## src/rtl/pkg_defs.sv

```systemverilog
// Shared constants for the package sink: header sync byte, parameter defaults,
// FSM encoding and the header layout.
package pkg_defs;

    localparam int unsigned AW_DEF     = 6;
    localparam logic [7:0]  SYNC_DEF   = 8'hA5;
    localparam int unsigned TMO_US_DEF = 100;

    localparam int unsigned SW = 2;
    localparam logic [SW-1:0] ST_IDLE = 2'd0;
    localparam logic [SW-1:0] ST_RECV = 2'd1;
    localparam logic [SW-1:0] ST_DROP = 2'd2;
    localparam logic [SW-1:0] ST_DONE = 2'd3;

    typedef struct packed {
        logic [7:0] sync;
        logic [7:0] len;
    } hdr_t;

    // A header is usable when the sync byte matches and it announces a payload.
    function automatic logic hdr_ok(input hdr_t h, input logic [7:0] sync);
        return (h.sync == sync) && (h.len != 8'd0);
    endfunction

endpackage

```

## src/rtl/pkg_fifo.sv

```systemverilog
// Word FIFO with a commit point: writes stay invisible to the reader until
// committed, and an aborted package is discarded by rewinding to the commit point.
module pkg_fifo
    import pkg_defs::*;
#(
    parameter int unsigned AW = AW_DEF
) (
    input  logic          clk_sys,
    input  logic          rst_n,
    input  logic          wr_en,
    input  logic [15:0]   wr_d,
    input  logic          commit,
    input  logic          rewind,
    input  logic          rd_en,
    input  logic          peek,
    output logic [15:0]   rd_d_c,
    output logic          rd_ok_c,
    output logic [AW:0]   free_c
);

    localparam int unsigned PW    = AW + 1;
    localparam int unsigned DEPTH = 1 << AW;

    logic [15:0]   mem [DEPTH];
    logic [PW-1:0] wr_ptr;
    logic [PW-1:0] commit_ptr;
    logic [PW-1:0] commit_rd;
    logic [PW-1:0] rd_ptr;
    logic [PW-1:0] rd_addr;

    // commit_rd delays the commit point seen by the reader by one cycle.
    always_ff @(posedge clk_sys or negedge rst_n) begin
        if (!rst_n) begin
            wr_ptr     <= '0;
            commit_ptr <= '0;
            commit_rd  <= '0;
            rd_ptr     <= '0;
        end else begin
            if (rewind) begin
                wr_ptr <= commit_ptr;
            end else if (wr_en) begin
                wr_ptr <= wr_ptr + PW'(1);
            end
            if (commit) begin
                commit_ptr <= wr_ptr;
            end
            commit_rd <= commit_ptr;
            if (rd_en) begin
                rd_ptr <= rd_ptr + PW'(1);
            end
        end
    end

    always_ff @(posedge clk_sys) begin
        if (wr_en) begin
            mem[wr_ptr[AW-1:0]] <= wr_d;
        end
    end

    // peek looks one word ahead while the current word is being retired.
    assign rd_addr = rd_ptr + PW'(peek);
    assign rd_d_c  = mem[rd_addr[AW-1:0]];
    assign rd_ok_c = (rd_addr != commit_rd);
    assign free_c  = PW'(DEPTH) - (wr_ptr - rd_ptr);

endmodule

```

## src/rtl/pkg_sink.sv

```systemverilog
// Receiving end of the package interface: header check, commit/rewind buffering,
// pkg_done acknowledge, byte serializer toward the host link, and statistics.
module pkg_sink
    import pkg_defs::*;
#(
    parameter int unsigned AW     = AW_DEF,
    parameter logic [7:0]  SYNC   = SYNC_DEF,
    parameter int unsigned TMO_US = TMO_US_DEF
) (
    input  logic        clk_sys,
    input  logic        rst_n,
    input  logic        pluse_us,
    input  logic [15:0] pkg_d,
    input  logic        pkg_vld,
    output logic        pkg_done,
    output logic [7:0]  tx_d,
    output logic        tx_vld,
    input  logic        tx_rdy,
    output logic [15:0] pkg_cnt,
    output logic [7:0]  drop_cnt,
    output logic [7:0]  err_cnt
);

    localparam int unsigned TW = $clog2(TMO_US + 1);
    localparam int unsigned CW = (AW + 1 > 9) ? AW + 1 : 9;
    localparam logic [TW-1:0] TMO_LAST = TW'(TMO_US - 1);

    logic [SW-1:0] state, state_nxt;
    logic [7:0]    rem, rem_nxt;
    logic [TW-1:0] tmo, tmo_nxt;
    logic          commit_pend, commit_pend_nxt;

    logic          wr_en_c, rewind_c, commit_c;
    logic          pkg_inc_c, drop_inc_c, err_inc_c;
    logic          tmo_hit_c;
    logic          ld_c, rd_en_c;
    logic          tx_lo;
    hdr_t          hdr_c;
    logic [15:0]   rd_d_c;
    logic          rd_ok_c;
    logic [AW:0]   free_c;

    assign hdr_c     = hdr_t'(pkg_d);
    assign tmo_hit_c = pluse_us && (tmo == TMO_LAST);

    pkg_fifo #(.AW(AW)) u_fifo (
        .clk_sys (clk_sys),
        .rst_n   (rst_n),
        .wr_en   (wr_en_c),
        .wr_d    (pkg_d),
        .commit  (commit_c),
        .rewind  (rewind_c),
        .rd_en   (rd_en_c),
        .peek    (rd_en_c),
        .rd_d_c  (rd_d_c),
        .rd_ok_c (rd_ok_c),
        .free_c  (free_c)
    );

    // Next-state logic; an incoming word takes priority over a timeout hit.
    always_comb begin
        state_nxt       = state;
        rem_nxt         = rem;
        tmo_nxt         = tmo;
        commit_pend_nxt = commit_pend;
        wr_en_c         = 1'b0;
        rewind_c        = 1'b0;
        commit_c        = 1'b0;
        pkg_inc_c       = 1'b0;
        drop_inc_c      = 1'b0;
        err_inc_c       = 1'b0;
        case (state)
            ST_IDLE: begin
                tmo_nxt         = '0;
                commit_pend_nxt = 1'b0;
                if (pkg_vld) begin
                    if (!hdr_ok(hdr_c, SYNC)) begin
                        err_inc_c = 1'b1;
                    end else if (CW'(hdr_c.len) + CW'(1) > CW'(free_c)) begin
                        state_nxt  = ST_DROP;
                        rem_nxt    = hdr_c.len;
                        drop_inc_c = 1'b1;
                    end else begin
                        wr_en_c   = 1'b1;
                        state_nxt = ST_RECV;
                        rem_nxt   = hdr_c.len;
                    end
                end
            end
            ST_RECV, ST_DROP: begin
                if (pkg_vld) begin
                    wr_en_c = (state == ST_RECV);
                    rem_nxt = rem - 8'd1;
                    tmo_nxt = '0;
                    if (rem == 8'd1) begin
                        state_nxt       = ST_DONE;
                        commit_pend_nxt = (state == ST_RECV);
                    end
                end else if (tmo_hit_c) begin
                    rewind_c  = 1'b1;
                    err_inc_c = 1'b1;
                    tmo_nxt   = '0;
                    state_nxt = ST_IDLE;
                end else if (pluse_us) begin
                    tmo_nxt = tmo + TW'(1);
                end
            end
            ST_DONE: begin
                commit_c  = commit_pend;
                pkg_inc_c = commit_pend;
                err_inc_c = pkg_vld;
                tmo_nxt   = '0;
                state_nxt = ST_IDLE;
            end
            default: state_nxt = ST_IDLE;
        endcase
    end

    always_ff @(posedge clk_sys or negedge rst_n) begin
        if (!rst_n) begin
            state       <= ST_IDLE;
            rem         <= '0;
            tmo         <= '0;
            commit_pend <= 1'b0;
            pkg_done    <= 1'b0;
            pkg_cnt     <= '0;
            drop_cnt    <= '0;
            err_cnt     <= '0;
        end else begin
            state       <= state_nxt;
            rem         <= rem_nxt;
            tmo         <= tmo_nxt;
            commit_pend <= commit_pend_nxt;
            pkg_done    <= (state_nxt == ST_DONE);
            if (pkg_inc_c && (pkg_cnt != '1)) begin
                pkg_cnt <= pkg_cnt + 16'd1;
            end
            if (drop_inc_c && (drop_cnt != '1)) begin
                drop_cnt <= drop_cnt + 8'd1;
            end
            if (err_inc_c && (err_cnt != '1)) begin
                err_cnt <= err_cnt + 8'd1;
            end
        end
    end

    // Serializer: high byte then low byte; retiring the low byte advances rd_ptr.
    assign ld_c    = !tx_vld || tx_rdy;
    assign rd_en_c = tx_vld && tx_rdy && tx_lo;

    always_ff @(posedge clk_sys or negedge rst_n) begin
        if (!rst_n) begin
            tx_d   <= '0;
            tx_vld <= 1'b0;
            tx_lo  <= 1'b0;
        end else if (ld_c) begin
            if (tx_vld && !tx_lo) begin
                tx_d  <= rd_d_c[7:0];
                tx_lo <= 1'b1;
            end else if (rd_ok_c) begin
                tx_d   <= rd_d_c[15:8];
                tx_lo  <= 1'b0;
                tx_vld <= 1'b1;
            end else begin
                tx_vld <= 1'b0;
                tx_lo  <= 1'b0;
            end
        end
    end

endmodule

```

## config.mk

```make
export PLATFORM = asap7
export DESIGN_NAME = pkg_sink
export DESIGN_NICKNAME = d
export VERILOG_FILES = /design/src/rtl/pkg_defs.sv /design/src/rtl/pkg_fifo.sv /design/src/rtl/pkg_sink.sv
export SDC_FILE = /design/constraint.sdc
export NUM_CORES = 1
export LEC_CHECK = 0
export ABC_AREA = 1
export BUFFER_PORTS_ARGS = -buffer_cell BUFx2_ASAP7_75t_R
export CORE_UTILIZATION = 50
export CORNER = TC
export DETAILED_ROUTE_END_ITERATION = 6
export GPL_ROUTABILITY_DRIVEN = 0
export PLACE_DENSITY = 0.67
export SYNTH_ARGS = -nofsm -noshare
export SYNTH_HDL_FRONTEND = slang
export SYNTH_HIERARCHICAL = 1
export SYNTH_MINIMUM_KEEP_SIZE = 0
export SYNTH_SLANG_ARGS = --single-unit
```

## constraint.sdc

```tcl
# times in ps, capacitances in fF
create_clock -name clk_sys -period 550 [get_ports clk_sys]
set_input_delay 27.5 -clock clk_sys [delete_from_list [all_inputs] [get_ports clk_sys]]
set_output_delay 27.5 -clock clk_sys [all_outputs]
set_load 1 [all_outputs]
```

## asap7_excerpts/config.mk

```make
# From asap7/config.mk (excerpt)
# The design's config.mk overrides what is set with ?=.
export DONT_USE_CELLS          = *x1p*_ASAP7* *xp*_ASAP7*
export DONT_USE_CELLS          += SDF* ICG*
export IO_PLACER_H             ?= M4
export IO_PLACER_V             ?= M5
export PLACE_DENSITY ?= 0.60
export MIN_ROUTING_LAYER       ?= M2
export MIN_CLK_ROUTING_LAYER   ?= M4
export MAX_ROUTING_LAYER       ?= M7
```

## asap7_excerpts/tech.lef

```lef
# From asap7/lef/asap7_tech_1x_201209.lef (excerpt)
LAYER M1
  TYPE ROUTING ;
  DIRECTION VERTICAL ;
  PITCH 0.036 ;
  WIDTH 0.018 ;
END M1
LAYER M2
  TYPE ROUTING ;
  DIRECTION HORIZONTAL ;
  WIDTH 0.018 ;
  PITCH 0.045 0.036 ;
END M2
LAYER M3
  TYPE ROUTING ;
  DIRECTION VERTICAL ;
  PITCH 0.036 ;
  WIDTH 0.018 ;
END M3
LAYER M4
  TYPE ROUTING ;
  DIRECTION HORIZONTAL ;
  PITCH 0.048 ;
  WIDTH 0.024 ;
END M4
LAYER M5
  TYPE ROUTING ;
  DIRECTION VERTICAL ;
  PITCH 0.048 ;
  WIDTH 0.024 ;
END M5
LAYER M6
  TYPE ROUTING ;
  DIRECTION HORIZONTAL ;
  PITCH 0.064 ;
  WIDTH 0.032 ;
END M6
LAYER M7
  TYPE ROUTING ;
  DIRECTION VERTICAL ;
  PITCH 0.064 ;
  WIDTH 0.032 ;
  TYPE ROUTING ;
  DIRECTION VERTICAL ;
END M7
# From asap7/lef/asap7sc7p5t_28_R_1x_220121a.lef (excerpt)
SITE asap7sc7p5t
  CLASS CORE ;
  SIZE 0.054 BY 0.270 ;
END asap7sc7p5t
```

## asap7_excerpts/setRC.tcl

```tcl
# From asap7/setRC.tcl (excerpt)
# kohm/um and fF/um, for estimates until the routed wires are extracted.
set_layer_rc -layer M2 -resistance 4.62311E-02 -capacitance 1.84542E-01
set_layer_rc -layer M3 -resistance 3.63251E-02 -capacitance 1.53955E-01
set_layer_rc -layer M4 -resistance 2.03083E-02 -capacitance 1.89434E-01
set_layer_rc -layer M5 -resistance 1.93005E-02 -capacitance 1.71593E-01
set_layer_rc -layer M6 -resistance 1.18619E-02 -capacitance 1.76146E-01
set_layer_rc -layer M7 -resistance 1.25311E-02 -capacitance 1.47030E-01
set_wire_rc -signal -resistance 3.23151E-02 -capacitance 1.73323E-01
set_wire_rc -clock -resistance 5.13971E-02 -capacitance 1.44549E-01
```

## asap7_excerpts/cells.lib

```liberty
/* An excerpt, not the whole library; the values are those that the flow read. Cells: for some kinds
   of gate, the type with the most total area after synthesis of the first run. It also covers part
   of the worst setup path after layout of the first run. Some of that path's arcs have their delay
   table, with only the index points near the path's slews and loads. Units and nominal conditions,
   the same in each file, are given once. Other cells, attributes and tables are omitted. */
/* asap7/lib/NLDM/asap7sc7p5t_AO_RVT_TT_nldm_211120.lib.gz */
library (asap7sc7p5t_AO_RVT_TT_nldm_211120) {
  delay_model : table_lookup;
  capacitive_load_unit (1,ff);
  leakage_power_unit : "1pW";
  time_unit : "1ps";
  voltage_unit : "1V";
  nom_temperature : 25;
  nom_voltage : 0.7;
  operating_conditions (PVT_0P7V_25C) {
    process : 1;
    temperature : 25;
    voltage : 0.7;
  }
  lu_table_template (delay_template_7x7_x1) {
    variable_1 : input_net_transition;
    variable_2 : total_output_net_capacitance;
  }
  cell (AO21x1_ASAP7_75t_R) {
    area : 0.08748;
    leakage_power () {
      value : 121.333;
    }
    pin (Y) {
      direction : output;
      function : "(A1 * A2) + (B)";
    }
    pin (A1) {
      direction : input;
      capacitance : 0.556025;
    }
    pin (A2) {
      direction : input;
      capacitance : 0.57002;
    }
    pin (B) {
      direction : input;
      capacitance : 0.570737;
    }
  }
  cell (AOI21x1_ASAP7_75t_R) {
    area : 0.11664;
    pin (Y) {
      direction : output;
      function : "(!A1 * !B) + (!A2 * !B)";
      timing () {
        related_pin : "A2";
        timing_sense : negative_unate;
        timing_type : combinational;
        cell_rise (delay_template_7x7_x1) {
          index_1 ("5, 10, 20");
          index_2 ("0.72, 1.44, 2.88, 5.76");
          values ( \
            "10.2534, 13.0825, 18.6841, 29.846", \
            "11.6247, 14.4887, 20.0967, 31.2791", \
            "14.1163, 17.1697, 22.8172, 33.9947" \
          );
        }
      }
    }
    pin (A1) {
      direction : input;
      capacitance : 1.11252;
    }
    pin (A2) {
      direction : input;
      capacitance : 0.963289;
    }
    pin (B) {
      direction : input;
      capacitance : 1.13437;
    }
  }
}
/* asap7/lib/NLDM/asap7sc7p5t_INVBUF_RVT_TT_nldm_220122.lib.gz */
library (asap7sc7p5t_INVBUF_RVT_TT_nldm_211120) {
  lu_table_template (delay_template_7x7_x1) {
    variable_1 : input_net_transition;
    variable_2 : total_output_net_capacitance;
  }
  cell (BUFx3_ASAP7_75t_R) {
    area : 0.08748;
    pin (Y) {
      direction : output;
      function : "A";
      timing () {
        related_pin : "A";
        timing_sense : positive_unate;
        timing_type : combinational;
        cell_fall (delay_template_7x7_x1) {
          index_1 ("20, 40");
          index_2 ("1.44, 2.88, 5.76");
          values ( \
            "22.0225, 24.2364, 27.9728", \
            "28.2286, 30.5576, 34.4179" \
          );
        }
      }
    }
    pin (A) {
      direction : input;
      capacitance : 0.62959;
    }
  }
  cell (INVx2_ASAP7_75t_R) {
    area : 0.05832;
    pin (Y) {
      direction : output;
      function : "!A";
      timing () {
        related_pin : "A";
        timing_sense : negative_unate;
        timing_type : combinational;
        cell_rise (delay_template_7x7_x1) {
          index_1 ("10, 20");
          index_2 ("1.44, 2.88, 5.76");
          values ( \
            "8.27935, 11.1874, 16.9408", \
            "11.0707, 14.8192, 20.7805" \
          );
        }
      }
    }
    pin (A) {
      direction : input;
      capacitance : 1.19281;
    }
  }
}
/* asap7/lib/NLDM/asap7sc7p5t_OA_RVT_TT_nldm_211120.lib.gz */
library (asap7sc7p5t_OA_RVT_TT_nldm_211120) {
  lu_table_template (delay_template_7x7_x1) {
    variable_1 : input_net_transition;
    variable_2 : total_output_net_capacitance;
  }
  cell (OAI21x1_ASAP7_75t_R) {
    area : 0.11664;
    leakage_power () {
      value : 140.085;
    }
    pin (Y) {
      direction : output;
      function : "(!A1 * !A2) + (!B)";
      timing () {
        related_pin : "A2";
        timing_sense : negative_unate;
        timing_type : combinational;
        cell_rise (delay_template_7x7_x1) {
          index_1 ("10, 20, 40");
          index_2 ("1.44, 2.88");
          values ( \
            "14.5349, 20.1832", \
            "17.2087, 22.8561", \
            "21.4119, 27.9083" \
          );
        }
      }
    }
    pin (A1) {
      direction : input;
      capacitance : 1.1124;
    }
    pin (A2) {
      direction : input;
      capacitance : 0.952497;
    }
    pin (B) {
      direction : input;
      capacitance : 1.25069;
    }
  }
}
/* asap7/lib/NLDM/asap7sc7p5t_SEQ_RVT_TT_nldm_220123.lib */
library (asap7sc7p5t_SEQ_RVT_TT_nldm_220123) {
  lu_table_template (delay_template_7x7) {
    variable_1 : input_net_transition;
    variable_2 : total_output_net_capacitance;
  }
  cell (DFFASRHQNx1_ASAP7_75t_R) {
    area : 0.37908;
    pin (QN) {
      direction : output;
      function : "IQN";
      timing () {
        related_pin : "CLK";
        timing_sense : non_unate;
        timing_type : rising_edge;
        cell_fall (delay_template_7x7) {
          index_1 ("10, 20");
          index_2 ("0.72, 1.44, 2.88, 5.76");
          values ( \
            "54.0278, 59.8579, 68.9454, 82.3745", \
            "57.3852, 63.2169, 72.3062, 85.7377" \
          );
        }
      }
    }
    pin (CLK) {
      direction : input;
      capacitance : 0.462899;
    }
    pin (D) {
      direction : input;
      capacitance : 0.561679;
    }
    pin (RESETN) {
      direction : input;
      capacitance : 0.73979;
    }
    pin (SETN) {
      direction : input;
      capacitance : 1.07945;
    }
    ff (IQN,IQNN) {
      clear : "!SETN";
      clocked_on : "CLK";
      next_state : "!D";
      preset : "!RESETN";
    }
  }
  cell (DFFHQNx1_ASAP7_75t_R) {
    area : 0.2916;
    leakage_power () {
      value : 229.737;
    }
    pin (QN) {
      direction : output;
      function : "IQN";
    }
    pin (CLK) {
      direction : input;
      capacitance : 0.474736;
    }
    pin (D) {
      direction : input;
      capacitance : 0.558822;
    }
    ff (IQN,IQNN) {
      clocked_on : "CLK";
      next_state : "!D";
    }
  }
}
/* asap7/lib/NLDM/asap7sc7p5t_SIMPLE_RVT_TT_nldm_211120.lib.gz */
library (asap7sc7p5t_SIMPLE_RVT_TT_nldm_211120) {
  lu_table_template (delay_template_7x7_x1) {
    variable_1 : input_net_transition;
    variable_2 : total_output_net_capacitance;
  }
  cell (NAND2x1_ASAP7_75t_R) {
    area : 0.08748;
    leakage_power () {
      value : 91.2355;
    }
    pin (Y) {
      direction : output;
      function : "(!A) + (!B)";
    }
    pin (A) {
      direction : input;
      capacitance : 0.990183;
    }
    pin (B) {
      direction : input;
      capacitance : 0.990331;
    }
  }
  cell (NAND3x1_ASAP7_75t_R) {
    area : 0.16038;
    pin (Y) {
      direction : output;
      function : "(!A) + (!B) + (!C)";
      timing () {
        related_pin : "B";
        timing_sense : negative_unate;
        timing_type : combinational;
        cell_fall (delay_template_7x7_x1) {
          index_1 ("10, 20, 40");
          index_2 ("1.44, 2.88");
          values ( \
            "11.8788, 15.9374", \
            "14.0938, 18.4197", \
            "17.3081, 22.3745" \
          );
        }
      }
    }
    pin (A) {
      direction : input;
      capacitance : 1.29358;
    }
    pin (B) {
      direction : input;
      capacitance : 1.26033;
    }
    pin (C) {
      direction : input;
      capacitance : 1.208;
    }
  }
  cell (NOR2x1_ASAP7_75t_R) {
    area : 0.08748;
    leakage_power () {
      value : 82.0628;
    }
    pin (Y) {
      direction : output;
      function : "(!A * !B)";
    }
    pin (A) {
      direction : input;
      capacitance : 1.00136;
    }
    pin (B) {
      direction : input;
      capacitance : 1.01718;
    }
  }
  cell (NOR2x2_ASAP7_75t_R) {
    area : 0.1458;
    pin (Y) {
      direction : output;
      function : "(!A * !B)";
      timing () {
        related_pin : "A";
        timing_sense : negative_unate;
        timing_type : combinational;
        cell_rise (delay_template_7x7_x1) {
          index_1 ("10, 20, 40");
          index_2 ("1.44, 2.88");
          values ( \
            "10.9319, 13.8412", \
            "13.3093, 16.5588", \
            "16.4824, 20.3832" \
          );
        }
      }
    }
    pin (A) {
      direction : input;
      capacitance : 1.93079;
    }
    pin (B) {
      direction : input;
      capacitance : 2.05083;
    }
  }
}
```

* Word level (Yosys, flattened, before mapping)
Memories as Yosys holds them, arrays and structs flattened. Cells that the tools add are included.
Word-level totals: RAM bits 1024, register bits after elaboration 89, memories 1, bits of input ports 21
Memory list:
- u_fifo.mem | words 64, width 16, rd ports 1, clocked after memory_dff 0, write ports 1, line pkg_fifo.sv:24 | logic [15:0] mem [DEPTH];
Operators by class: add/subtract/negate cells 11, equality and inequality tests 16, reduce and logical (&&, ||, !) cells 22, muxes and demuxes 42, bitwise gates (word level) 1, magnitude comparators 1
Operator list (count):
- $mux 8 | 5
- $mux 7 | 5
- $add 7x1->7 const B | 3
- $mux 1 | 20
- $add 16x1->16 const B | 1
- $add 8x1->8 const B | 2
- $ne 16x16->1 const B | 1
- $ne 8x8->1 const B | 2
- $pmux 8 s2 | 1
- $pmux 7 s2 | 1
- $mux 2 | 6
- $add 8x1->9 const B | 1
- $gt 9x7->1 | 1
- $eq 8x1->1 const B | 1
- $eq 8x8->1 const B | 1
- $logic_and 1x1->1 | 8
- $ne 2x2->1 const B | 4
- $reduce_bool 8->1 | 1
- $sub 8x1->8 const B | 1
- $add 7x1->7 | 1
- $eq 7x7->1 const B | 1
- $ne 7x7->1 | 1
- $sub 7x7->7 | 1
- $sub 7x7->7 const A | 1
- other kinds (15) | 23

* Longest topological paths before layout
Gate-level depths: netlist of the first run.
depth after elaboration 9, depth in mapped cells 25

* Hierarchy
Netlist of the first run, hierarchy kept.
Modules (own cells, without submodules):
- pkg_fifo | sequential area each 309.213 um^2, area an instance 776.852 um^2, times used 1, cells each 6132
- pkg_sink | sequential area each 23.124 um^2, area an instance 64.794 um^2, times used 1, cells each 503

* Worst setup path before layout of the first run
Ideal clock, no wire load.
kind flip-flop to flip-flop, from reg u_fifo.wr_ptr[0], to mem u_fifo.mem[0][1], buffers on the path 4, period minus slack after synthesis 626.8 ps, setup time 20.1 ps, arrival 606.8 ps, path slack -76.8 ps, cell stages (with the launch flop) 25, cells stage by stage DFFASRHQNx1 > BUFx2 > INVx1 > NAND2x1 > INVx1 > NOR2x1 > FAx1 > XOR2x2 > INVx1 > NAND3x1 > NAND2x1 > NOR2x2 > NAND3x1 > NOR2x1 > INVx1 > OAI21x1 > NAND2x1 > AOI21x1 > BUFx2 > BUFx2 > NAND2x1 > NOR2x1 > BUFx2 > NOR2x1 > AO21x1
Between the ends: longest elaborated chain between the ends 9
RTL lines:
- from (decl) | line pkg_fifo.sv:25 | logic [PW-1:0] wr_ptr;
- from (signal assigned) | line pkg_fifo.sv:40 | wr_ptr <= commit_ptr;
- from (signal assigned) | line pkg_fifo.sv:42 | wr_ptr <= wr_ptr + PW'(1);
- $sub 7x7->7 (2 in a row) | line pkg_fifo.sv:64 | assign free_c = PW'(DEPTH) - (wr_ptr - rd_ptr);
- net free_c[3] | line pkg_sink.sv:41 | logic [AW:0] free_c;
- $gt 9x7->1 | line pkg_sink.sv:79 | end else if (CW'(hdr_c.len) + CW'(1) > CW'(free_c)) begin
- $mux 1 | line pkg_sink.sv:79
- $mux 1 | line pkg_sink.sv:77 | if (!hdr_ok(hdr_c, SYNC)) begin
- $mux 1 | line pkg_sink.sv:76 | if (pkg_vld) begin
- $pmux 1 s2 | line pkg_sink.sv:72 | case (state)
- net wr_en_c | line pkg_sink.sv:33 | logic wr_en_c, rewind_c, commit_c;
- $mux 1 | line pkg_fifo.sv:55 | if (wr_en) begin
- $mux 1 (not written as such) | line pkg_fifo.sv:56 | mem[wr_ptr[AW-1:0]] <= wr_d;
- to (decl) | line pkg_fifo.sv:24
The timed path passes the listed nets, and every way through them passes these cells.

* Worst setup path in the final report of the first run
from reg u_fifo.rd_ptr[2], to mem u_fifo.mem[40][13]
Between the ends: longest elaborated chain between the ends 9
RTL lines:
- from (decl) | line pkg_fifo.sv:28 | logic [PW-1:0] rd_ptr;
- from (signal assigned) | line pkg_fifo.sv:49 | rd_ptr <= rd_ptr + PW'(1);
- $sub 7x7->7 (2 in a row) | line pkg_fifo.sv:64
- net free_c[3] | line pkg_sink.sv:41
- $gt 9x7->1 | line pkg_sink.sv:79
- $mux 1 | line pkg_sink.sv:79
- $mux 1 | line pkg_sink.sv:77
- $mux 1 | line pkg_sink.sv:76
- $pmux 1 s2 | line pkg_sink.sv:72
- net wr_en_c | line pkg_sink.sv:33
- $mux 1 | line pkg_fifo.sv:55
- $mux 1 (not written as such) | line pkg_fifo.sv:56
The timed path passes the listed nets, and every way through them passes these cells.

* Use of the excerpt's cells after synthesis of the first run
Cells by type:
- DFFHQNx1 | count 1024, area 298.598 um^2
- NOR2x1 | count 1724, area 150.816 um^2
- AO21x1 | count 912, area 79.782 um^2
- OAI21x1 | count 576, area 67.185 um^2
- NAND2x1 | count 550, area 48.114 um^2
- AOI21x1 | count 370, area 43.157 um^2
- DFFASRHQNx1 | count 89, area 33.738 um^2
- NAND3x1 | count 73, area 11.708 um^2
- BUFx3 | count 61, area 5.336 um^2
- NOR2x2 | count 4, area 0.583 um^2
- INVx2 | count 9, area 0.525 um^2
- types not in the excerpt (31) | count 1243, area 102.104 um^2
- all cells | count 6635, area 841.645 um^2

* Cell delays on the worst setup path of the routed design of the first run
Loads are pin plus wire capacitance. Wire resistance can move a delay away from a plain table lookup.
Start of the path: kind flip-flop to flip-flop, launch clock arrival 114.7 ps
Arcs:
- DFFASRHQNx1 | arc CLK->QN, transitions rise->fall, wire delay to the input 0.0 ps, input slew 19.2 ps, fanout 2, output load 2.09 fF, arc delay 67.0 ps, output arrival 181.7 ps
- BUFx3 | arc A->Y, transitions fall->fall, wire delay to the input 0.2 ps, input slew 33.2 ps, fanout 1, output load 2.01 fF, arc delay 27.0 ps, output arrival 208.8 ps
- NOR2x2 | arc A->Y, transitions fall->rise, wire delay to the input 0.2 ps, input slew 10.1 ps, fanout 3, output load 2.74 fF, arc delay 13.5 ps, output arrival 222.5 ps
- NOR2x1 | arc B->Y, transitions rise->fall, wire delay to the input 0.3 ps, input slew 18.1 ps, fanout 1, output load 2.34 fF, arc delay 17.2 ps, output arrival 239.9 ps
- FAx1 | arc B->CON, transitions fall->rise, wire delay to the input 0.3 ps, input slew 23.0 ps, fanout 2, output load 2.10 fF, arc delay 37.2 ps, output arrival 277.5 ps
- XOR2x2 | arc A->Y, transitions rise->fall, wire delay to the input 0.1 ps, input slew 55.6 ps, fanout 3, output load 3.38 fF, arc delay 40.2 ps, output arrival 317.8 ps
- INVx2 | arc A->Y, transitions fall->rise, wire delay to the input 0.4 ps, input slew 19.2 ps, fanout 2, output load 2.10 fF, arc delay 12.5 ps, output arrival 330.6 ps
- NAND3x1 | arc B->Y, transitions rise->fall, wire delay to the input 0.2 ps, input slew 14.4 ps, fanout 2, output load 1.76 fF, arc delay 13.7 ps, output arrival 344.6 ps
- NAND2x1 | arc B->Y, transitions fall->rise, wire delay to the input 0.1 ps, input slew 24.0 ps, fanout 1, output load 2.11 fF, arc delay 20.7 ps, output arrival 365.4 ps
- NOR2x2 | arc B->Y, transitions rise->fall, wire delay to the input 0.2 ps, input slew 26.1 ps, fanout 2, output load 2.61 fF, arc delay 15.7 ps, output arrival 381.2 ps
- BUFx6f | arc A->Y, transitions fall->fall, wire delay to the input 0.1 ps, input slew 17.7 ps, fanout 3, output load 2.80 fF, arc delay 20.3 ps, output arrival 401.7 ps
- AOI21x1 | arc A2->Y, transitions fall->rise, wire delay to the input 0.1 ps, input slew 7.9 ps, fanout 1, output load 1.12 fF, arc delay 12.6 ps, output arrival 414.5 ps
- AOI21x1 | arc A2->Y, transitions rise->fall, wire delay to the input 0.1 ps, input slew 18.2 ps, fanout 1, output load 1.27 fF, arc delay 12.4 ps, output arrival 426.9 ps
- OAI21x1 | arc A2->Y, transitions fall->rise, wire delay to the input 0.2 ps, input slew 16.2 ps, fanout 2, output load 1.83 fF, arc delay 17.7 ps, output arrival 444.8 ps
- NAND2x1 | arc B->Y, transitions rise->fall, wire delay to the input 0.1 ps, input slew 23.9 ps, fanout 1, output load 1.00 fF, arc delay 11.9 ps, output arrival 456.8 ps
- AOI21x1 | arc A2->Y, transitions fall->rise, wire delay to the input 0.0 ps, input slew 13.4 ps, fanout 5, output load 5.53 fF, arc delay 30.5 ps, output arrival 487.4 ps
- AND4x1 | arc C->Y, transitions rise->rise, wire delay to the input 1.6 ps, input slew 61.9 ps, fanout 1, output load 1.51 fF, arc delay 42.7 ps, output arrival 531.6 ps
- BUFx6f | arc A->Y, transitions rise->rise, wire delay to the input 0.2 ps, input slew 22.4 ps, fanout 7, output load 13.43 fF, arc delay 26.0 ps, output arrival 557.8 ps
- BUFx6f | arc A->Y, transitions rise->rise, wire delay to the input 4.6 ps, input slew 29.7 ps, fanout 1, output load 2.42 fF, arc delay 21.7 ps, output arrival 584.0 ps
- NAND2x2 | arc B->Y, transitions rise->fall, wire delay to the input 0.4 ps, input slew 8.7 ps, fanout 6, output load 10.70 fF, arc delay 17.7 ps, output arrival 602.1 ps
- BUFx6f | arc A->Y, transitions fall->fall, wire delay to the input 5.8 ps, input slew 52.4 ps, fanout 7, output load 6.06 fF, arc delay 32.3 ps, output arrival 640.2 ps
- NOR2x1 | arc B->Y, transitions fall->rise, wire delay to the input 0.3 ps, input slew 13.2 ps, fanout 1, output load 0.71 fF, arc delay 10.5 ps, output arrival 651.0 ps
- AO21x1 | arc B->Y, transitions rise->rise, wire delay to the input 0.1 ps, input slew 30.3 ps, fanout 1, output load 0.86 fF, arc delay 21.2 ps, output arrival 672.3 ps
At the end point: arrival 672.4 ps, data required time 644.7 ps, path slack -27.7 ps

==> impl_metrics.sql, run 1 <==
INSERT INTO impl_metrics (metric_group, metric, value, unit) VALUES
('critical_path', 'setup.worst_path.class', 'reg2reg', ''),
('final_layout', 'filler_cell_count', '8514', ''),
('critical_path', 'worstSetupStartpointType', 'register', ''),
('clock_network', 'clock-root-buffer', 'BUFx8_ASAP7_75t_R', ''),
('yosys', 'yosys_register_bits', '1113', ''),
('floorplanning', 'die_h', '43.0', 'um'),
('yosys', 'mappedNetlistArea', '842', 'um^2'),
('clock_network', 'clkSinkCount', '1113', ''),
('clock_network', 'clk_transition_reported_paths', '22', 'ps'),
('placed_design', 'detailed_place.area', '864', 'um^2'),
('detailed_routing', 'num_vias', '56200', ''),
('final_layout', 'final_area', '907', 'um^2'),
('floorplanning', 'floorplan.io_pins', '63', ''),
('detailed_routing', 'm2Wirelength', '8150', 'um'),
('sta', 'setup_violations', '913', ''),
('detailed_routing', 'route.detailed.wl_per_inst', '2.74', 'um'),
('sta', 'max_slew.worst_pin.slew', '236', 'ps'),
('placed_design', 'buffer_ports.inserted', '62', ''),
('detailed_routing', 'avgViaCountPerCell', '7.78', ''),
('grt', 'grt_first_pass_wirelength', '28800', 'um'),
('yosys', 'avgSynthCellArea', '0.127', 'um^2'),
('sta', 'fin_worst_skew', '16.0', 'ps'),
('critical_path', 'worst_ep_arrival_time', '672', 'ps'),
('placed_design', 'place_inst', '6987', ''),
('grt', 'grt_use_total', '12.3', '%'),
('status', 'failing_checks', 'setup timing', ''),
('clock_network', 'cts-buffers-inserted', '61', ''),
('placed_design', 'detailed_place_hpwl', '12800', 'um'),
('sta', 'final.period_utilization', '105', '%'),
('pwr', 'static-leakage-power', '0.822', 'uW'),
('job', 'max_cap_viol_count', '0', ''),
('floorplanning', 'start_util', '50.4', '%'),
('detailed_routing', 'drc_errors', '0', ''),
('sta', 'hold_viol', '0', ''),
('sta', 'fin_ws', '-27.7', 'ps'),
('detailed_routing', 'm3_wirelength', '9840', 'um'),
('sta', 'period_needed', '578', 'ps'),
('detailed_routing', 'route.m4.wl', '1500', 'um'),
('status', 'status', 'finished with violations', ''),
('floorplanning', 'fp-row-count', '151', ''),
('sta', 'fmaxAchievable', '1.73', 'GHz'),
('sta', 'finalHoldWorstSlack', '7.72', 'ps'),
('detailed_routing', 'first_pass_iters', '5', ''),
('final_layout', 'finish.net_count', '6809', ''),
('clock_network', 'ctsLongestPathBuffers', '3', ''),
('floorplanning', 'fp.dieArea', '0.00185', 'mm^2'),
('floorplanning', 'core-area', '0.00167', 'mm^2'),
('detailed_routing', 'postRouteWirelength', '19700', 'um'),
('yosys', 'synth_top_cell_area_share', '35.5', '%'),
('yosys', 'dominantRegCellSynth', 'DFFHQNx1_ASAP7_75t_R', ''),
('final_layout', 'mostFrequentLayoutCells', 'NOR2x1_ASAP7_75t_R, DFFHQNx1_ASAP7_75t_R, AO21x1_ASAP7_75t_R, OAI21x1_ASAP7_75t_R, NAND2x1_ASAP7_75t_R', ''),
('min_path', 'holdCritPathClass', 'in2reg', ''),
('sta', 'grt_setup_unrepaired', 'yes', ''),
('final_layout', 'post_route_cells_drive_above_1_share', '16.4', '%'),
('sta', 'finalMaxSlewViolations', '0', ''),
('final_layout', 'syn2layout_area_growth', '7.78', '%'),
('yosys', 'synth-seq-area-share', '39.5', '%'),
('clock_network', 'cts_max_level', '2', ''),
('grt', 'grt_overflow', '0', ''),
('final_layout', 'finish.utilization', '54.3', '%'),
('yosys', 'ys_warn_count', '33', ''),
('critical_path', 'worst-endpoint-required', '645', 'ps'),
('floorplanning', 'die_width', '43.0', 'um'),
('grt', 'first_global_vias', '49500', ''),
('pwr', 'power_per_cell_area', '12000', 'mW/mm^2'),
('yosys', 'postSynth.asyncResetShare', '8.00', '%'),
('critical_path', 'critical_path.endpoint_type', 'register', ''),
('clock_network', 'clock_latency', '120', 'ps'),
('final_layout', 'num_antenna_cells', '0', ''),
('final_layout', 'layout.cells.non_filler', '7216', ''),
('pwr', 'worst_vdd_ir', '0.00599', 'V'),
('yosys', 'synth_area_leader_cell', 'DFFHQNx1_ASAP7_75t_R', ''),
('clock_network', 'cts_tree', 'done', ''),
('sta', 'worst_relative_slew_slack', '26.3', '%'),
('final_layout', 'most_common_library_cell_in_the_layout_ignoring_fill_and_taps', 'NOR2x1_ASAP7_75t_R', ''),
('yosys', 'yosysUniqueCellTypes', '42', ''),
('yosys', 'synth.top_cells.by_area', 'DFFHQNx1_ASAP7_75t_R, NOR2x1_ASAP7_75t_R, AO21x1_ASAP7_75t_R', ''),
('detailed_routing', 'ant_nets', '0', ''),
('grt', 'maximum_number_of_pins_on_one_net_before_global_route_repair', '90', ''),
('critical_path', 'worst-path-max-fanout', '7', ''),
('yosys', 'synthCells', '6635', ''),
('detailed_routing', 'drt_iter0_markers', '1067', '');
-- per-stage QoR --
stage | setup slack (ps) | power, uW | TNS (ps)
after floorplan | -12.3 | 8000 | -2172
after global placement | -22.6 | 9000 | -6898
after detailed placement | -29.1 | 9030 | -10065
after CTS | -22.5 | 10900 | -6486
after global routing | -48.3 | 11300 | -30984
final | -27.7 | 10900 | -10508
-- where the power goes --
part           total, uW  internal (uW)  switching (uW)
clock network       1880            988             895
registers           3020           2800             216
logic               6010           2130            3880
total              10900           5920            4990
-- registers in the layout, indices dropped and copies added (netlist names) --
register and count:
u_fifo/wr_ptr 7, u_fifo/commit_rd 7, err_cnt 8, drop_cnt 8, u_fifo/commit_ptr 7, tx_vld 1
tx_lo 1, rem 8, tx_d 8, u_fifo/rd_ptr 7, tmo 7, commit_pend 1
pkg_done 1, u_fifo/mem 1024, pkg_cnt 16, state 2
-- worst max-delay path: stages (launching register included) --
cell and delay (ps):
DFFASRHQNx1_ASAP7_75t_R 67, BUFx3_ASAP7_75t_R 27, NOR2x2_ASAP7_75t_R 14, NOR2x1_ASAP7_75t_R 17, FAx1_ASAP7_75t_R 37, XOR2x2_ASAP7_75t_R 40, INVx2_ASAP7_75t_R 12, NAND3x1_ASAP7_75t_R 14
NAND2x1_ASAP7_75t_R 21, NOR2x2_ASAP7_75t_R 16, BUFx6f_ASAP7_75t_R 20, AOI21x1_ASAP7_75t_R 13, AOI21x1_ASAP7_75t_R 12, OAI21x1_ASAP7_75t_R 18, NAND2x1_ASAP7_75t_R 12, AOI21x1_ASAP7_75t_R 30
AND4x1_ASAP7_75t_R 43, BUFx6f_ASAP7_75t_R 26, BUFx6f_ASAP7_75t_R 22, NAND2x2_ASAP7_75t_R 18, BUFx6f_ASAP7_75t_R 32, NOR2x1_ASAP7_75t_R 11, AO21x1_ASAP7_75t_R 21
-- cells by family after synthesis --
logic type	Yosys count	share of synthesized area [%]
buffers and inverters	865	6.86
AOI/OAI and AO/OA	2134	26.0
xor gates and xnor gates	65	1.24
and+or+nand+nor	2454	26.4
adders and majority gates	2	0.0398
other	2	0.0104
DFF	1113	39.5
-- Yosys cell counts, types with 2 or more instances --
master and n:
OR2x2_ASAP7_75t_R 2, INVx1_ASAP7_75t_R 310, AND3x1_ASAP7_75t_R 37, DFFASRHQNx1_ASAP7_75t_R 89, OAI22x1_ASAP7_75t_R 4, OA21x2_ASAP7_75t_R 259, AND5x2_ASAP7_75t_R 2, XNOR2x2_ASAP7_75t_R 8
BUFx4f_ASAP7_75t_R 31, NOR2x1_ASAP7_75t_R 1724, NAND3x1_ASAP7_75t_R 73, TIEHIx1_ASAP7_75t_R 2, AO221x1_ASAP7_75t_R 3, NAND2x2_ASAP7_75t_R 7, OR4x1_ASAP7_75t_R 6, NOR2x2_ASAP7_75t_R 4
NAND2x1_ASAP7_75t_R 550, AO21x1_ASAP7_75t_R 912, OR3x1_ASAP7_75t_R 11, DFFHQNx1_ASAP7_75t_R 1024, AO22x1_ASAP7_75t_R 5, INVx3_ASAP7_75t_R 2, INVx2_ASAP7_75t_R 9, AO32x1_ASAP7_75t_R 2
AND2x2_ASAP7_75t_R 25, BUFx2_ASAP7_75t_R 430, XOR2x2_ASAP7_75t_R 57, OAI21x1_ASAP7_75t_R 576, AND4x1_ASAP7_75t_R 8, AOI21x1_ASAP7_75t_R 370, BUFx6f_ASAP7_75t_R 22, BUFx3_ASAP7_75t_R 61
-- layout make-up --
cell class	count	area, um^2	area share [%]
Tap cell	378	11.0	1.22
Tie cell	89	3.89	0.429
Sequential cell	1113	332	36.6
Clock inverter	24	2.60	0.286
Inverter	321	14.6	1.61
Timing Repair Buffer	546	61.9	6.82
Clock buffer	90	25.1	2.77
Multi-Input combinational cell	4655	456	50.2
-- final timing paths --
path	cells after the start	end	startpoint	slack, ps
min	3	u_fifo/mem[4][15]	pkg_d[15]	8
max	22	u_fifo/mem[40][13]	u_fifo/rd_ptr[2]	-28
max reg2reg	22	u_fifo/mem[40][13]	u_fifo/rd_ptr[2]	-28
min reg2reg	1	pkg_cnt[2]	pkg_cnt[2]	57
min in group asynchronous	8	err_cnt[3]	rst_n	16
max in group asynchronous	8	tx_d[5]	rst_n	434
-- per-layer routing --
layer	share of wire, %	track usage, %
M4	7.6	1.65
M5	1.2	1.27
M3	50	25.8
M6	0.030	0
M2	41	30.7
M7	0.0051	0
-- repair_timing --
| action | in CTS | in global routing |
|---|---|---|
| gates cloned | 17 | 29 |
| endpoints found under the hold margin | 450 | 0 |
| setup buffers | 13 | 9 |
| endpoints found under the setup margin | 907 | 1037 |
| hold buffers | 47 | 0 |
| pin swaps | 13 | 9 |
(Power assumes the default switching activity.)
==> run 2, diff against run 1 <==
Settings changed: ABC_AREA 1 to not set, MAX_ROUTING_LAYER set to M5, SYNTH_HIERARCHICAL 1 to not set, SYNTH_MINIMUM_KEEP_SIZE 0 to not set.
==> run 2 against run 1 <==
Against the previous run: the flow still finishes with violations (setup timing); via count increased by 8.9%; maximum frequency decreased by 3.7%; register-to-register slack got worse by 22 ps; sequential share of layout area increased by 1.3 points; area after synthesis decreased by 1.8%; design area decreased by 3.4%; critical path depth decreased by 7; non-clock buffer count decreased by 86; critical endpoint is now u_fifo.mem[2][9]; largest power group unchanged.
==> impl_metrics.sql, run 2 <==
INSERT INTO impl_metrics (metric_group, metric, value, unit) VALUES
('status', 'status', 'finished with violations', ''),
('status', 'failing_checks', 'setup timing', ''),
('critical_path', 'worst_ep_arrival_time', '701', 'ps'),
('floorplanning', 'die_width', '42.7', 'um'),
('clock_network', 'clock-root-buffer', 'BUFx8_ASAP7_75t_R', ''),
('pwr', 'p_sw_share', '37.8', '%'),
('final_layout', 'finish.net_count', '6867', ''),
('pwr', 'netSwitchingPower', '3460', 'uW'),
('yosys', 'synth_top_cell_area_share', '36.1', '%'),
('critical_path', 'setup.worst_path.start', 'u_fifo.rd_ptr[1]', ''),
('clock_network', 'cts_max_level', '2', ''),
('placed_design', 'detailed_place_hpwl', '13700', 'um'),
('floorplanning', 'floorplan.io_pins', '63', ''),
('floorplanning', 'core-area', '0.00164', 'mm^2'),
('yosys', 'mappedNetlistArea', '826', 'um^2'),
('pwr', 'clockPowerShare', '19.4', '%'),
('job', 'max_cap_viol_count', '0', ''),
('sta', 'period_needed', '600', 'ps'),
('sta', 'fmaxAchievable', '1.67', 'GHz'),
('final_layout', 'mostFrequentLayoutCells', 'DFFHQNx1_ASAP7_75t_R, INVx1_ASAP7_75t_R, AO21x1_ASAP7_75t_R, AND2x2_ASAP7_75t_R, OR3x1_ASAP7_75t_R', ''),
('sta', 'hold_viol', '0', ''),
('detailed_routing', 'num_vias', '61200', ''),
('yosys', 'yosys_register_bits', '1113', ''),
('yosys', 'post_synth_most_frequent_cells', 'DFFHQNx1_ASAP7_75t_R, INVx1_ASAP7_75t_R, AO21x1_ASAP7_75t_R', ''),
('clock_network', 'clkSinkCount', '1113', ''),
('sta', 'fin_worst_skew', '19.6', 'ps'),
('yosys', 'dominantRegCellSynth', 'DFFHQNx1_ASAP7_75t_R', ''),
('yosys', 'avgSynthCellArea', '0.121', 'um^2'),
('final_layout', 'most_common_library_cell_in_the_layout_ignoring_fill_and_taps', 'DFFHQNx1_ASAP7_75t_R', ''),
('pwr', 'finalPower', '9140', 'uW'),
('critical_path', 'worst-path-max-fanout', '29', ''),
('critical_path', 'setup.worst_path.class', 'reg2reg', ''),
('final_layout', 'syn2layout_area_growth', '5.99', '%'),
('floorplanning', 'fp-row-count', '150', ''),
('clock_network', 'ctsLongestPathBuffers', '3', ''),
('detailed_routing', 'route.detailed.wl_per_inst', '3.06', 'um'),
('clock_network', 'cts_tree', 'done', ''),
('pwr', 'part_of_the_total_power_dissipated_in_combinational_logic', '52.5', '%'),
('critical_path', 'cp-endpoint', 'u_fifo.mem[2][9]', ''),
('yosys', 'synth.top_cells.by_area', 'DFFHQNx1_ASAP7_75t_R, AO21x1_ASAP7_75t_R, AND2x2_ASAP7_75t_R', ''),
('sta', 'max_slew.worst_pin.slew', '245', 'ps'),
('sta', 'final.period_utilization', '109', '%'),
('yosys', 'postSynth.asyncResetShare', '8.00', '%'),
('critical_path', 'worst-endpoint-required', '651', 'ps'),
('grt', 'first_global_vias', '52400', ''),
('yosys', 'synthCells', '6844', ''),
('clock_network', 'clk_transition_reported_paths', '18', 'ps'),
('final_layout', 'largest_register_ff_count', '1024', ''),
('pwr', 'cellInternalPower', '5680', 'uW'),
('critical_path', 'r2r_start', 'u_fifo.rd_ptr[1]', ''),
('sta', 'worst_relative_slew_slack', '23.4', '%'),
('floorplanning', 'fp.dieArea', '0.00182', 'mm^2'),
('sta', 'grt_setup_unrepaired', 'yes', ''),
('pwr', 'worst_vdd_ir', '0.00699', 'V'),
('grt', 'grt_use_total', '18.3', '%'),
('detailed_routing', 'drt_iter0_markers', '1663', ''),
('yosys', 'most_repeated_cell_in_the_gate_level_netlist_after_synthesis', 'DFFHQNx1_ASAP7_75t_R', ''),
('sta', 'tns', '-31346', 'ps'),
('final_layout', 'num_antenna_cells', '0', ''),
('sta', 'finalMaxSlewViolations', '0', ''),
('yosys', 'yosysUniqueCellTypes', '45', ''),
('clock_network', 'cts-buffers-inserted', '60', ''),
('critical_path', 'worstSetupStartpointType', 'register', ''),
('yosys', 'synth_area_leader_cell', 'DFFHQNx1_ASAP7_75t_R', ''),
('critical_path', 'regToRegSetupSlack', '-50', 'ps'),
('yosys', 'ys_warn_count', '1', ''),
('pwr', 'seq_power_share', '28.1', '%'),
('grt', 'grt_overflow', '0', ''),
('detailed_routing', 'postRouteWirelength', '22200', 'um'),
('placed_design', 'buffer_ports.inserted', '62', ''),
('pwr', 'power_per_cell_area', '10400', 'mW/mm^2'),
('sta', 'fin_ws', '-50.1', 'ps'),
('grt', 'grt_first_pass_wirelength', '31800', 'um'),
('detailed_routing', 'drc_errors', '0', ''),
('floorplanning', 'start_util', '50.3', '%'),
('yosys', 'synth-seq-area-share', '40.2', '%'),
('grt', 'maximum_number_of_pins_on_one_net_before_global_route_repair', '90', ''),
('final_layout', 'post_route_cells_drive_above_1_share', '34.6', '%'),
('floorplanning', 'die_h', '42.7', 'um'),
('sta', 'finalHoldWorstSlack', '8.40', 'ps'),
('critical_path', 'critical_path.endpoint_type', 'register', ''),
('pwr', 'static-leakage-power', '0.906', 'uW'),
('detailed_routing', 'avgViaCountPerCell', '8.41', ''),
('critical_path', 'reg2reg_to', 'u_fifo.mem[2][9]', ''),
('clock_network', 'clock_latency', '121', 'ps'),
('detailed_routing', 'ant_nets', '0', ''),
('critical_path', 'number_of_cells_on_the_worst_reg_to_reg_path', '15', ''),
('detailed_routing', 'first_pass_iters', '4', ''),
('min_path', 'holdCritPathClass', 'in2reg', ''),
('sta', 'setup_violations', '1039', '');
-- run 2: cell count changes after synthesis, moves of 165 or more --
cell	change
AND2x2_ASAP7_75t_R	+584
AND3x1_ASAP7_75t_R	+376
AND4x1_ASAP7_75t_R	+165
AOI21x1_ASAP7_75t_R	-215
INVx1_ASAP7_75t_R	+664
NAND2x1_ASAP7_75t_R	-414
NOR2x1_ASAP7_75t_R	-1690
OA211x2_ASAP7_75t_R	+344
OA21x2_ASAP7_75t_R	+238
OAI21x1_ASAP7_75t_R	-537
OR3x1_ASAP7_75t_R	+500
-- run 2: worst min path at each step --
| stage | startpoint | end | slack (ps) | depth (start not counted) |
|---|---|---|---|---|
| 4_1_cts | pkg_d[6] | u_fifo.mem[22][6] | 0.9 | 5 |
| 3_3_place_gp | u_fifo.mem[62][12] | u_fifo.mem[62][12] | 51 | 1 |
| 2_1_floorplan | rst_n | commit_pend | 6 | 0 |
| 6_report | pkg_d[7] | u_fifo.mem[38][7] | 8 | 5 |
| 3_5_place_dp | u_fifo.mem[62][12] | u_fifo.mem[62][12] | 51 | 1 |
| 5_1_grt | pkg_d[7] | u_fifo.mem[39][7] | 2 | 5 |
-- run 2: worst max-delay path, cell delays in order, from the launching register on --
cell	delay, ps
DFFASRHQNx1_ASAP7_75t_R	66
XOR2x2_ASAP7_75t_R	35
AO21x2_ASAP7_75t_R	31
FAx1_ASAP7_75t_R	34
INVx1_ASAP7_75t_R	17
OA211x2_ASAP7_75t_R	39
OR5x1_ASAP7_75t_R	38
OA211x2_ASAP7_75t_R	38
AO22x2_ASAP7_75t_R	26
MAJx2_ASAP7_75t_R	25
OA211x2_ASAP7_75t_R	37
OAI21x1_ASAP7_75t_R	25
BUFx10_ASAP7_75t_R	34
BUFx24_ASAP7_75t_R	34
NAND2x2_ASAP7_75t_R	38
OA21x2_ASAP7_75t_R	39
-- run 2: kinds of logic after synthesis --
logic type | count (synthesis) | synth area share (%)
other cells | 1 | 0.00529
flops | 1113 | 40.2
fa+ha+maj | 5 | 0.0882
compound gates | 2088 | 25.7
buf+inv | 1603 | 11.2
simple gates | 1985 | 21.8
xor+xnor | 49 | 0.953
-- run 2: per-stage QoR --
step           util (%)  instances  area (um^2)  setup slack, ps
2_1_floorplan         -       6932          833            -18.8
3_3_place_gp       50.6       7045          832            -35.6
3_5_place_dp       50.6       7045          832            -43.6
4_1_cts            52.9       7247          870            -31.6
5_1_grt            53.3       7270          876            -57.7
6_report           53.3       7270          876            -50.1
-- run 2: routing by layer --
metal  vias to the layer above  GRT usage [%]  wire [um]
M7                           -              -          0
M6                           0              -          0
M5                           0           1.87        448
M4                         289           3.66       2950
M3                        4249           28.2      10600
M2                       33700           34.7       8270
M1                       22900              -          -
-- run 2: what timing repair did --
item / in CTS / in global routing
setup buffers: 7 / 5
pin swaps: 8 / 5
gates cloned: 26 / 19
hold endpoints to repair: 280 / 0
setup endpoints to repair: 1028 / 1039
hold buffers: 58 / 0
-- run 2: power groups by stage --
| stage | clock network [uW] | logic (uW) | registers [uW] |
|---|---|---|---|
| 5_1_grt | 1850 | 4910 | 2560 |
| 6_report | 1780 | 4800 | 2560 |
| 2_1_floorplan | 0 | 3770 | 2640 |
| 4_1_cts | 1780 | 4670 | 2570 |
| 3_3_place_gp | 0 | 4590 | 2650 |
| 3_5_place_dp | 0 | 4590 | 2650 |
-- run 2: final cells by class --
cell class,count,area (um^2)
tap,376,11.0
clock buffer,92,23.1
tie,89,3.89
multi-input combinational,4147,405
inverter,974,42.8
clock inverter,19,2.80
fill,8427,769
sequential,1113,332
timing repair buffer,460,55.1
